[src/rtl/fib_bcd.sv]
// fib_bcd: serial binary-to-BCD converter (double-dabble, one bit per clock)
// Display stage that turns a binary Fibonacci result into packed decimal digits.
module fib_bcd #(
    parameter int w = 32,
    parameter int d = 10
) (
    input  logic           clk,
    input  logic           rst,
    input  logic           start,
    input  logic [w-1:0]   bin,
    output logic           busy,
    output logic           done,
    output logic [4*d-1:0] bcd
);

    localparam int CW = $clog2(w + 1);
    localparam logic [CW-1:0] CNT_INIT = CW'(w);
    localparam logic [CW-1:0] CNT_LAST = CW'(1);

    typedef enum logic {
        IDLE,
        SHIFT
    } state_t;

    state_t           state;
    logic [w-1:0]     sh;
    logic [4*d-1:0]   acc;
    logic [CW-1:0]    cnt;

    logic [4*d-1:0]   corr;
    logic [4*d-1:0]   nxt;

    // add-3 correction on every digit >= 5, then shift in the next binary bit
    always_comb begin
        corr = acc;
        for (int i = 0; i < d; i++) begin
            if (acc[4*i +: 4] >= 4'd5) begin
                corr[4*i +: 4] = acc[4*i +: 4] + 4'd3;
            end
        end
        nxt = {corr[4*d-2:0], sh[w-1]};
    end

    // conversion sequencer with registered busy/done/bcd
    always_ff @(posedge clk or posedge rst) begin
        if (rst) begin
            state <= IDLE;
            sh    <= '0;
            acc   <= '0;
            cnt   <= '0;
            busy  <= 1'b0;
            done  <= 1'b0;
            bcd   <= '0;
        end else begin
            done <= 1'b0;
            unique case (state)
                IDLE: begin
                    if (start) begin
                        sh    <= bin;
                        acc   <= '0;
                        cnt   <= CNT_INIT;
                        busy  <= 1'b1;
                        state <= SHIFT;
                    end
                end
                SHIFT: begin
                    acc <= nxt;
                    sh  <= {sh[w-2:0], 1'b0};
                    cnt <= cnt - CNT_LAST;
                    if (cnt == CNT_LAST) begin
                        bcd   <= nxt;
                        done  <= 1'b1;
                        busy  <= 1'b0;
                        state <= IDLE;
                    end
                end
                default: state <= IDLE;
            endcase
        end
    end

endmodule

[config.mk]
export PLATFORM = asap7
export DESIGN_NAME = fib_bcd
export DESIGN_NICKNAME = d
export VERILOG_FILES = /design/src/rtl/fib_bcd.sv
export SDC_FILE = /design/constraint.sdc
export NUM_CORES = 1
export LEC_CHECK = 0
export BUFFER_PORTS_ARGS = -buffer_cell BUFx2_ASAP7_75t_R
export CAP_MARGIN = 15
export CORE_UTILIZATION = 59
export CORNER = TC
export CTS_CLUSTER_DIAMETER = 10
export DETAILED_ROUTE_END_ITERATION = 16
export GPL_TIMING_DRIVEN = 0
export HOLD_SLACK_MARGIN = 2.0
export PLACE_DENSITY = 0.82
export SETUP_SLACK_MARGIN = 30.0
export SLEW_MARGIN = 20
export SYNTH_ARGS = -nofsm -noshare
export SYNTH_HDL_FRONTEND = slang
export SYNTH_SLANG_ARGS = --single-unit
export TNS_END_PERCENT = 5
[constraint.sdc]
# times in ps, capacitances in fF
create_clock -name clk -period 410 [get_ports clk]
set_clock_uncertainty 5 [all_clocks]
set_input_delay 61.5 -clock clk [delete_from_list [all_inputs] [get_ports clk]]
set_output_delay 61.5 -clock clk [all_outputs]
set_load 1 [all_outputs]
[asap7_excerpts/config.mk]
# Some lines of asap7/config.mk
# A value set with ?= is a default, which the design's own settings replace.
export DONT_USE_CELLS          = *x1p*_ASAP7* *xp*_ASAP7*
export DONT_USE_CELLS          += SDF* ICG*
export IO_PLACER_H             ?= M4
export IO_PLACER_V             ?= M5
export MIN_ROUTING_LAYER       ?= M2
export MIN_CLK_ROUTING_LAYER   ?= M4
export MAX_ROUTING_LAYER       ?= M7
[asap7_excerpts/tech.lef]
# Some lines of asap7/lef/asap7_tech_1x_201209.lef
LAYER M1
  TYPE ROUTING ;
  DIRECTION VERTICAL ;
  PITCH 0.036 ;
  WIDTH 0.018 ;
END M1
LAYER M2
  TYPE ROUTING ;
  DIRECTION HORIZONTAL ;
  WIDTH 0.018 ;
  PITCH 0.045 0.036 ;
END M2
LAYER M3
  TYPE ROUTING ;
  DIRECTION VERTICAL ;
  PITCH 0.036 ;
  WIDTH 0.018 ;
END M3
LAYER M4
  TYPE ROUTING ;
  DIRECTION HORIZONTAL ;
  PITCH 0.048 ;
  WIDTH 0.024 ;
END M4
LAYER M5
  TYPE ROUTING ;
  DIRECTION VERTICAL ;
  PITCH 0.048 ;
  WIDTH 0.024 ;
END M5
LAYER M6
  TYPE ROUTING ;
  DIRECTION HORIZONTAL ;
  PITCH 0.064 ;
  WIDTH 0.032 ;
END M6
LAYER M7
  TYPE ROUTING ;
  DIRECTION VERTICAL ;
  PITCH 0.064 ;
  WIDTH 0.032 ;
  TYPE ROUTING ;
  DIRECTION VERTICAL ;
END M7
# Some lines of asap7/lef/asap7sc7p5t_28_R_1x_220121a.lef
SITE asap7sc7p5t
  CLASS CORE ;
  SIZE 0.054 BY 0.270 ;
END asap7sc7p5t
[asap7_excerpts/setRC.tcl]
# Some lines of asap7/setRC.tcl
# Resistance in kohm and capacitance in fF, per um of wire. Final timing uses extracted values instead.
set_layer_rc -layer M2 -resistance 4.62311E-02 -capacitance 1.84542E-01
set_layer_rc -layer M3 -resistance 3.63251E-02 -capacitance 1.53955E-01
set_layer_rc -layer M4 -resistance 2.03083E-02 -capacitance 1.89434E-01
set_layer_rc -layer M5 -resistance 1.93005E-02 -capacitance 1.71593E-01
set_layer_rc -layer M6 -resistance 1.18619E-02 -capacitance 1.76146E-01
set_layer_rc -layer M7 -resistance 1.25311E-02 -capacitance 1.47030E-01
set_wire_rc -signal -resistance 3.23151E-02 -capacitance 1.73323E-01
set_wire_rc -clock -resistance 5.13971E-02 -capacitance 1.44549E-01
[asap7_excerpts/cells.lib]
/* Excerpt of the cell library that the flow read, with its values unchanged. Cells: for some kinds
   of gate, the type with the most total area after synthesis. It also covers part of the worst
   setup path after layout. Some of that path's arcs have their delay table, with only the index
   points near the path's slews and loads. Where several tables fit an arc's edges, the slowest sets
   its delay; tables that set no delay on this path are left out. Further tables are examples, with
   their first few index points only. Units and nominal conditions, the same in each file, are given
   once. Other cells, attributes and tables are omitted. */
/* asap7/lib/NLDM/asap7sc7p5t_AO_RVT_TT_nldm_211120.lib.gz */
library (asap7sc7p5t_AO_RVT_TT_nldm_211120) {
  delay_model : table_lookup;
  capacitive_load_unit (1,ff);
  leakage_power_unit : "1pW";
  time_unit : "1ps";
  voltage_unit : "1V";
  input_threshold_pct_fall : 50;
  input_threshold_pct_rise : 50;
  nom_temperature : 25;
  nom_voltage : 0.7;
  output_threshold_pct_fall : 50;
  output_threshold_pct_rise : 50;
  slew_lower_threshold_pct_fall : 10;
  slew_lower_threshold_pct_rise : 10;
  slew_upper_threshold_pct_fall : 90;
  slew_upper_threshold_pct_rise : 90;
  operating_conditions (PVT_0P7V_25C) {
    process : 1;
    temperature : 25;
    voltage : 0.7;
  }
  cell (AO21x1_ASAP7_75t_R) {
    area : 0.08748;
    leakage_power () {
      value : 121.333;
    }
    pin (Y) {
      direction : output;
      function : "(A1 * A2) + (B)";
    }
    pin (A1) {
      direction : input;
      capacitance : 0.556025;
    }
    pin (A2) {
      direction : input;
      capacitance : 0.57002;
    }
    pin (B) {
      direction : input;
      capacitance : 0.570737;
    }
  }
}
/* asap7/lib/NLDM/asap7sc7p5t_INVBUF_RVT_TT_nldm_220122.lib.gz */
library (asap7sc7p5t_INVBUF_RVT_TT_nldm_211120) {
  lu_table_template (delay_template_7x7_x1) {
    variable_1 : input_net_transition;
    variable_2 : total_output_net_capacitance;
  }
  cell (BUFx2_ASAP7_75t_R) {
    area : 0.0729;
    leakage_power () {
      value : 136.426;
    }
    pin (Y) {
      direction : output;
      function : "A";
    }
    pin (A) {
      direction : input;
      capacitance : 0.534279;
    }
  }
  cell (BUFx6f_ASAP7_75t_R) {
    area : 0.1458;
    pin (Y) {
      direction : output;
      function : "A";
      timing () {
        related_pin : "A";
        timing_sense : positive_unate;
        timing_type : combinational;
        cell_fall (delay_template_7x7_x1) {
          index_1 ("10, 20, 40");
          index_2 ("2.88, 5.76, 11.52, 23.04");
          values ( \
            "17.6858, 19.9362, 23.7036, 30.4251", \
            "21.2604, 23.4789, 27.2467, 33.9522", \
            "27.2737, 29.6023, 33.501, 40.2615" \
          );
        }
      }
    }
    pin (A) {
      direction : input;
      capacitance : 1.20287;
    }
  }
}
/* asap7/lib/NLDM/asap7sc7p5t_OA_RVT_TT_nldm_211120.lib.gz */
library (asap7sc7p5t_OA_RVT_TT_nldm_211120) {
  lu_table_template (delay_template_7x7_x1) {
    variable_1 : input_net_transition;
    variable_2 : total_output_net_capacitance;
  }
  cell (OA21x2_ASAP7_75t_R) {
    area : 0.10206;
    pin (Y) {
      direction : output;
      function : "(A1 * B) + (A2 * B)";
      timing () {
        related_pin : "B";
        timing_sense : positive_unate;
        timing_type : combinational;
        when : "(A1 * !A2)";
        cell_rise (delay_template_7x7_x1) {
          index_1 ("10, 20, 40");
          index_2 ("1.44, 2.88");
          values ( \
            "22.9436, 26.6196", \
            "25.2324, 28.9025", \
            "29.2952, 33.0099" \
          );
        }
      }
    }
    pin (A1) {
      direction : input;
      capacitance : 0.554684;
    }
    pin (A2) {
      direction : input;
      capacitance : 0.584891;
    }
    pin (B) {
      direction : input;
      capacitance : 0.572654;
    }
  }
  cell (OAI21x1_ASAP7_75t_R) {
    area : 0.11664;
    leakage_power () {
      value : 140.085;
    }
    pin (Y) {
      direction : output;
      function : "(!A1 * !A2) + (!B)";
    }
    pin (A1) {
      direction : input;
      capacitance : 1.1124;
    }
    pin (A2) {
      direction : input;
      capacitance : 0.952497;
    }
    pin (B) {
      direction : input;
      capacitance : 1.25069;
    }
  }
}
/* asap7/lib/NLDM/asap7sc7p5t_SEQ_RVT_TT_nldm_220123.lib */
library (asap7sc7p5t_SEQ_RVT_TT_nldm_220123) {
  lu_table_template (delay_template_7x7) {
    variable_1 : input_net_transition;
    variable_2 : total_output_net_capacitance;
  }
  power_lut_template (passive_power_template_7x1) {
    variable_1 : input_transition_time;
  }
  cell (DFFASRHQNx1_ASAP7_75t_R) {
    area : 0.37908;
    leakage_power () {
      value : 288.555;
    }
    pin (QN) {
      direction : output;
      function : "IQN";
      timing () {
        related_pin : "CLK";
        timing_sense : non_unate;
        timing_type : rising_edge;
        cell_rise (delay_template_7x7) {
          index_1 ("10, 20, 40");
          index_2 ("2.88, 5.76");
          values ( \
            "66.7304, 80.8384", \
            "70.0939, 84.197", \
            "75.668, 89.7751" \
          );
        }
      }
    }
    pin (CLK) {
      direction : input;
      capacitance : 0.462899;
      internal_power () {
        when : "(!D * !RESETN * !SETN * !QN)";
        rise_power (passive_power_template_7x1) {
          index_1 ("5, 10");
          values ( \
            "0.267014, 0.264108" \
          );
        }
      }
    }
    pin (D) {
      direction : input;
      capacitance : 0.561679;
    }
    pin (RESETN) {
      direction : input;
      capacitance : 0.73979;
    }
    pin (SETN) {
      direction : input;
      capacitance : 1.07945;
    }
    ff (IQN,IQNN) {
      clear : "!SETN";
      clocked_on : "CLK";
      next_state : "!D";
      preset : "!RESETN";
    }
  }
}
/* asap7/lib/NLDM/asap7sc7p5t_SIMPLE_RVT_TT_nldm_211120.lib.gz */
library (asap7sc7p5t_SIMPLE_RVT_TT_nldm_211120) {
  lu_table_template (delay_template_7x7_x1) {
    variable_1 : input_net_transition;
    variable_2 : total_output_net_capacitance;
  }
  cell (AND4x2_ASAP7_75t_R) {
    area : 0.11664;
    pin (Y) {
      direction : output;
      function : "(A * B * C * D)";
      timing () {
        related_pin : "C";
        timing_sense : positive_unate;
        timing_type : combinational;
        cell_rise (delay_template_7x7_x1) {
          index_1 ("20, 40, 80, 160");
          index_2 ("2.88, 5.76, 11.52");
          values ( \
            "43.0265, 50.7215, 63.7453", \
            "46.535, 54.1687, 67.2168", \
            "52.4955, 60.3749, 73.5749", \
            "62.0109, 70.018, 83.418" \
          );
        }
      }
    }
    pin (A) {
      direction : input;
      capacitance : 0.594102;
    }
    pin (B) {
      direction : input;
      capacitance : 0.551155;
    }
    pin (C) {
      direction : input;
      capacitance : 0.548683;
    }
    pin (D) {
      direction : input;
      capacitance : 0.565816;
    }
  }
  cell (NAND2x1_ASAP7_75t_R) {
    area : 0.08748;
    leakage_power () {
      value : 91.2355;
    }
    pin (Y) {
      direction : output;
      function : "(!A) + (!B)";
      timing () {
        related_pin : "B";
        timing_sense : negative_unate;
        timing_type : combinational;
        cell_rise (delay_template_7x7_x1) {
          index_1 ("10, 20, 40");
          index_2 ("0.72, 1.44");
          values ( \
            "10.162, 13.1686", \
            "13.3084, 16.7799", \
            "17.7759, 22.5123" \
          );
        }
      }
    }
    pin (A) {
      direction : input;
      capacitance : 0.990183;
    }
    pin (B) {
      direction : input;
      capacitance : 0.990331;
    }
  }
  cell (NAND3x2_ASAP7_75t_R) {
    area : 0.2916;
    pin (Y) {
      direction : output;
      function : "(!A) + (!B) + (!C)";
      timing () {
        related_pin : "B";
        timing_sense : negative_unate;
        timing_type : combinational;
        cell_fall (delay_template_7x7_x1) {
          index_1 ("20, 40, 80");
          index_2 ("2.88, 5.76, 11.52");
          values ( \
            "14.4109, 18.7727, 26.9003", \
            "17.5702, 22.6957, 31.7362", \
            "21.7281, 28.4051, 39.271" \
          );
        }
      }
    }
    pin (A) {
      direction : input;
      capacitance : 2.64384;
    }
    pin (B) {
      direction : input;
      capacitance : 2.58437;
    }
    pin (C) {
      direction : input;
      capacitance : 2.38467;
    }
  }
}
==> Cells and area after synthesis, for the excerpt's cell types <==
{ "synth_cell_usage": {"columns": ["lib_cell", "n", "area_um2"], "rows": [
  ["DFFASRHQNx1", 121, 45.869],
  ["NAND2x1", 88, 7.698],
  ["OAI21x1", 59, 6.882],
  ["OA21x2", 51, 5.205],
  ["AO21x1", 54, 4.724],
  ["BUFx2", 41, 2.989],
  ["BUFx6f", 3, 0.437],
  ["NAND3x2", 1, 0.292],
  ["AND4x2", 1, 0.117],
  ["other types (16)", 208, 18.808],
  ["all cells", 627, 93.020]
]} }

==> Cell delays on the worst setup path of the routed design <==
Loads are pin plus wire capacitance. Wire resistance can move a delay away from a plain table lookup.
{ "layout_path_start": {"path_kind": "register to register", "launch_clk_at_ps": 82.5} }
{ "layout_path_arcs": {"columns": ["lib_cell", "arc", "edge_in_out", "wire_delay_in_ps", "input_transition_ps", "output_load_fF", "arc_delay_ps", "out_arrival_ps"], "rows": [
  ["DFFASRHQNx1", "CLK->QN", "rise->rise", 0.0, 13.7, 4.87, 77.5, 160.0],
  ["AND4x2", "C->Y", "rise->rise", 0.3, 58.3, 3.92, 51.9, 212.1],
  ["NAND3x2", "B->Y", "rise->fall", 0.5, 29.1, 3.19, 16.3, 229.0],
  ["BUFx6f", "A->Y", "fall->fall", 0.2, 25.4, 14.33, 29.2, 258.3],
  ["BUFx6f", "A->Y", "fall->fall", 2.7, 24.6, 10.02, 27.1, 288.2],
  ["NAND2x1", "B->Y", "fall->rise", 1.3, 18.0, 0.73, 12.7, 302.2],
  ["OA21x2", "B->Y", "rise->rise", 0.1, 18.4, 0.76, 23.1, 325.4]
]} }
{ "layout_path_end": {"t_arrival_ps": 325.4, "t_required_ps": 468.5, "slack_ps": 143.0} }

==> results.ini <==
[outcome]
status = completed

[cts]
cts.sinks = 121
clock_tree.root_cell = BUFx4
tritoncts = done
insertion_delay_ps = 83
cts_made_buffers = 17
clk_pin_slew_ps = 15
clock_path_buffers = 2
cts_max_level = 4
cts_setup_buffers = 0

[detailed_routing]
drtAntennaViolNets = 0
avgRoutedWirePerCell_um = 1.87
via_per_inst = 6.78
drc_errors = 0
drt-initial-drc-count = 147
finalWirelength_um = 1780
drtPass1Iterations = 4
detailroute.via_count = 6437

[placed_design]
routabilityCongestion = 0.547
dp_hpwl_um = 1260
io_buffers = 75

[synth]
synth.distinct_cells = 25
synth_comb_area_leader = compound AO/OA/AOI/OAI gates
netlist_area_um2 = 93.0
synth-xor-area-share_pct = 1.72
ys_warn_count = 1
synth-seq-cells = 121
synth-compound-area-share_pct = 26.9
synthAdderAreaFrac_pct = 0
syn_inst = 627
synth_area_per_cell_um2 = 0.148
ys_seq_area_share_pct = 49.3
yosys.area_share.simple_pct = 14.2

[sta]
worstMarginPinSlew_ps = 76.3
hold_viol_final = 0
finalSetupViolations = 0
rsz0062_at_grt = false
slew_headroom_pct = 76.2
holdWs_ps = 15.3
fin_crit_ps = 267
post-route-period-util_pct = 65.1
finalSetupTns_ps = 0
max_freq_ghz = 3.75
final_max_slew_viol_count = 0

[floorplanning]
dieArea_um2 = 212
io_pins = 77
rows = 46
die_x_um = 14.6
die-height_um = 14.6
coreArea_um2 = 156
start_util_pct = 59.8

[setup_path]
cpMostUsedCell = BUFx6f
worstPathCellList = AND4x2, NAND3x2, BUFx6f, BUFx6f, NAND2x1, OA21x2
critical_path_arrival_ps = 325
cpPeakStageDelay_ps = 77
crit_slowest_cell = DFFASRHQNx1
worst_setup_path_start_kind = register
crit_type = reg -> reg
required_ps = 468
cp_num_buf_inv = 2
cp_top_family = simple AND/OR/NAND/NOR gates
cp_max_fo = 10
critPathCaptureType = register

[power_and_ir_drop]
peakVddDrop_v = 0.00460
leakage_nw = 79.5
power_density_nw_per_um2 = 18000

[finish]
drive_above_1_share_pct = 31.8
syn_to_final_growth_pct = 21.6
utilization_pct = 72.7
n_antenna_cell = 0
final_nets = 881

[global_route]
grt_overflow = 0
grt_pass1_vias = 6113
grt_pass1_wl_um = 2910
grt.total_usage_pct = 10.7
grt_max_degree = 51

[job]
drv_cap = 0

[hold_path]
holdCritPathClass = in -> reg

## state kept, by name, indices dropped and copies added (netlist names)
register,count
done,1
cnt,6
state,1
bcd,40
sh,32
busy,1
acc,40
## Yosys cell counts
library cell | number | area [um^2]
BUFx2 | 41 | 2.99
XNOR2x2 | 6 | 0.962
AND2x2 | 12 | 1.05
XOR2x2 | 4 | 0.642
NAND3x1 | 5 | 0.802
BUFx6f | 3 | 0.437
AND3x1 | 13 | 1.14
OA211x2 | 34 | 3.97
OR3x1 | 13 | 1.14
AOI21x1 | 34 | 3.97
INVx2 | 1 | 0.0583
NAND2x1 | 88 | 7.70
AO21x1 | 54 | 4.72
BUFx12f | 2 | 0.525
INVx1 | 65 | 2.84
BUFx3 | 5 | 0.437
NAND3x2 | 1 | 0.292
AND4x2 | 1 | 0.117
TIEHIx1 | 1 | 0.0437
DFFASRHQNx1 | 121 | 45.9
NOR2x1 | 11 | 0.962
OA21x2 | 51 | 5.21
OAI21x1 | 59 | 6.88
OAI22x1 | 1 | 0.146
AO22x1 | 1 | 0.131
## report_power, final
part           switching (W)  total, W  internal, W
logic               0.000442  0.000893     0.000451
registers           0.000147  0.000741     0.000594
clock network       0.000139  0.000408     0.000268
total               0.000728   0.00204      0.00131
## cells by family (layout without fill, tap and decap cells)
logic type / after synthesis / count (layout)
flops: 121 / 121
buf+inv: 117 / 228
simple gates: 144 / 144
compound gates: 234 / 234
other cells: 1 / 121
xor+xnor: 10 / 10
## layer usage
metal | part of all wire (%) | vias up | GRT usage, % | wire length, um
M7 | 0 | - | 0 | 0
M6 | 0 | 0 | 0 | 0
M3 | 52 | 423 | 21.9 | 918
M4 | 12 | 69 | 3.59 | 213
M5 | 3.3 | 0 | 3.45 | 58
M1 | - | 2393 | - | -
M2 | 33 | 3552 | 23.3 | 588
## metrics by stage
| stage | instances | power [W] | instance area, um^2 | worst slack, ps |
|---|---|---|---|---|
| finish | 950 | 0.00204 | 113 | 143 |
| CTS | 949 | 0.00205 | 113 | 146 |
| detailed placement | 916 | 0.00164 | 107 | 152 |
| global route | 950 | 0.00211 | 113 | 137 |
| global placement | 914 | 0.00161 | 106 | 126 |
| floorplan | 747 | 0.00147 | 98.3 | 169 |
## area by class of cell
class	count	area (um^2)
multi-input cells	388	39.8
clock inverters	3	0.219
clock buffers	28	5.37
inverters	66	2.95
flip-flops and latches	121	45.9
tie cells	121	5.29
repair buffers	80	6.56
fillers	758	42.5
plain buffers	51	4.39
well taps	92	2.68
## layout by cell type, fill, tap and decap left out, drive strengths merged, types with 12 or more instances in the layout
master / Yosys / final
BUF: 51 / 159
DFFASRHQN: 121 / 121
TIEHI: 1 / 121
NAND2: 88 / 88
INV: 66 / 69
OAI21: 59 / 59
AO21: 54 / 54
OA21: 51 / 51
OA211: 34 / 34
AOI21: 34 / 34
OR3: 13 / 13
AND3: 13 / 13
AND2: 12 / 12
## repair_timing
| item | 4_1_cts | 5_1_grt |
|---|---|---|
| hold buffers | 2 | 1 |
| hold endpoints to repair | 21 | 1 |
| gates resized for setup | 0 | 0 |
## final timing paths
check / start / end / slack, ps / cells past startpoint
worst max-delay path: cnt[3] / bcd[17] / 143 / 6
worst min-delay path: bin[3] / sh[3] / 15 / 4
worst max register to register: cnt[3] / bcd[17] / 143 / 6
worst min register to register: sh[2] / sh[3] / 45 / 1
max in group asynchronous: rst / bcd[31] / 293 / 5
min in group asynchronous: rst / sh[25] / 18 / 4
## tightest hold or removal path: stages
cell	delay, ps
BUFx2	15
NAND2x1	10
OA211x2	23
AOI21x1	8
(Power assumes the default switching activity.)
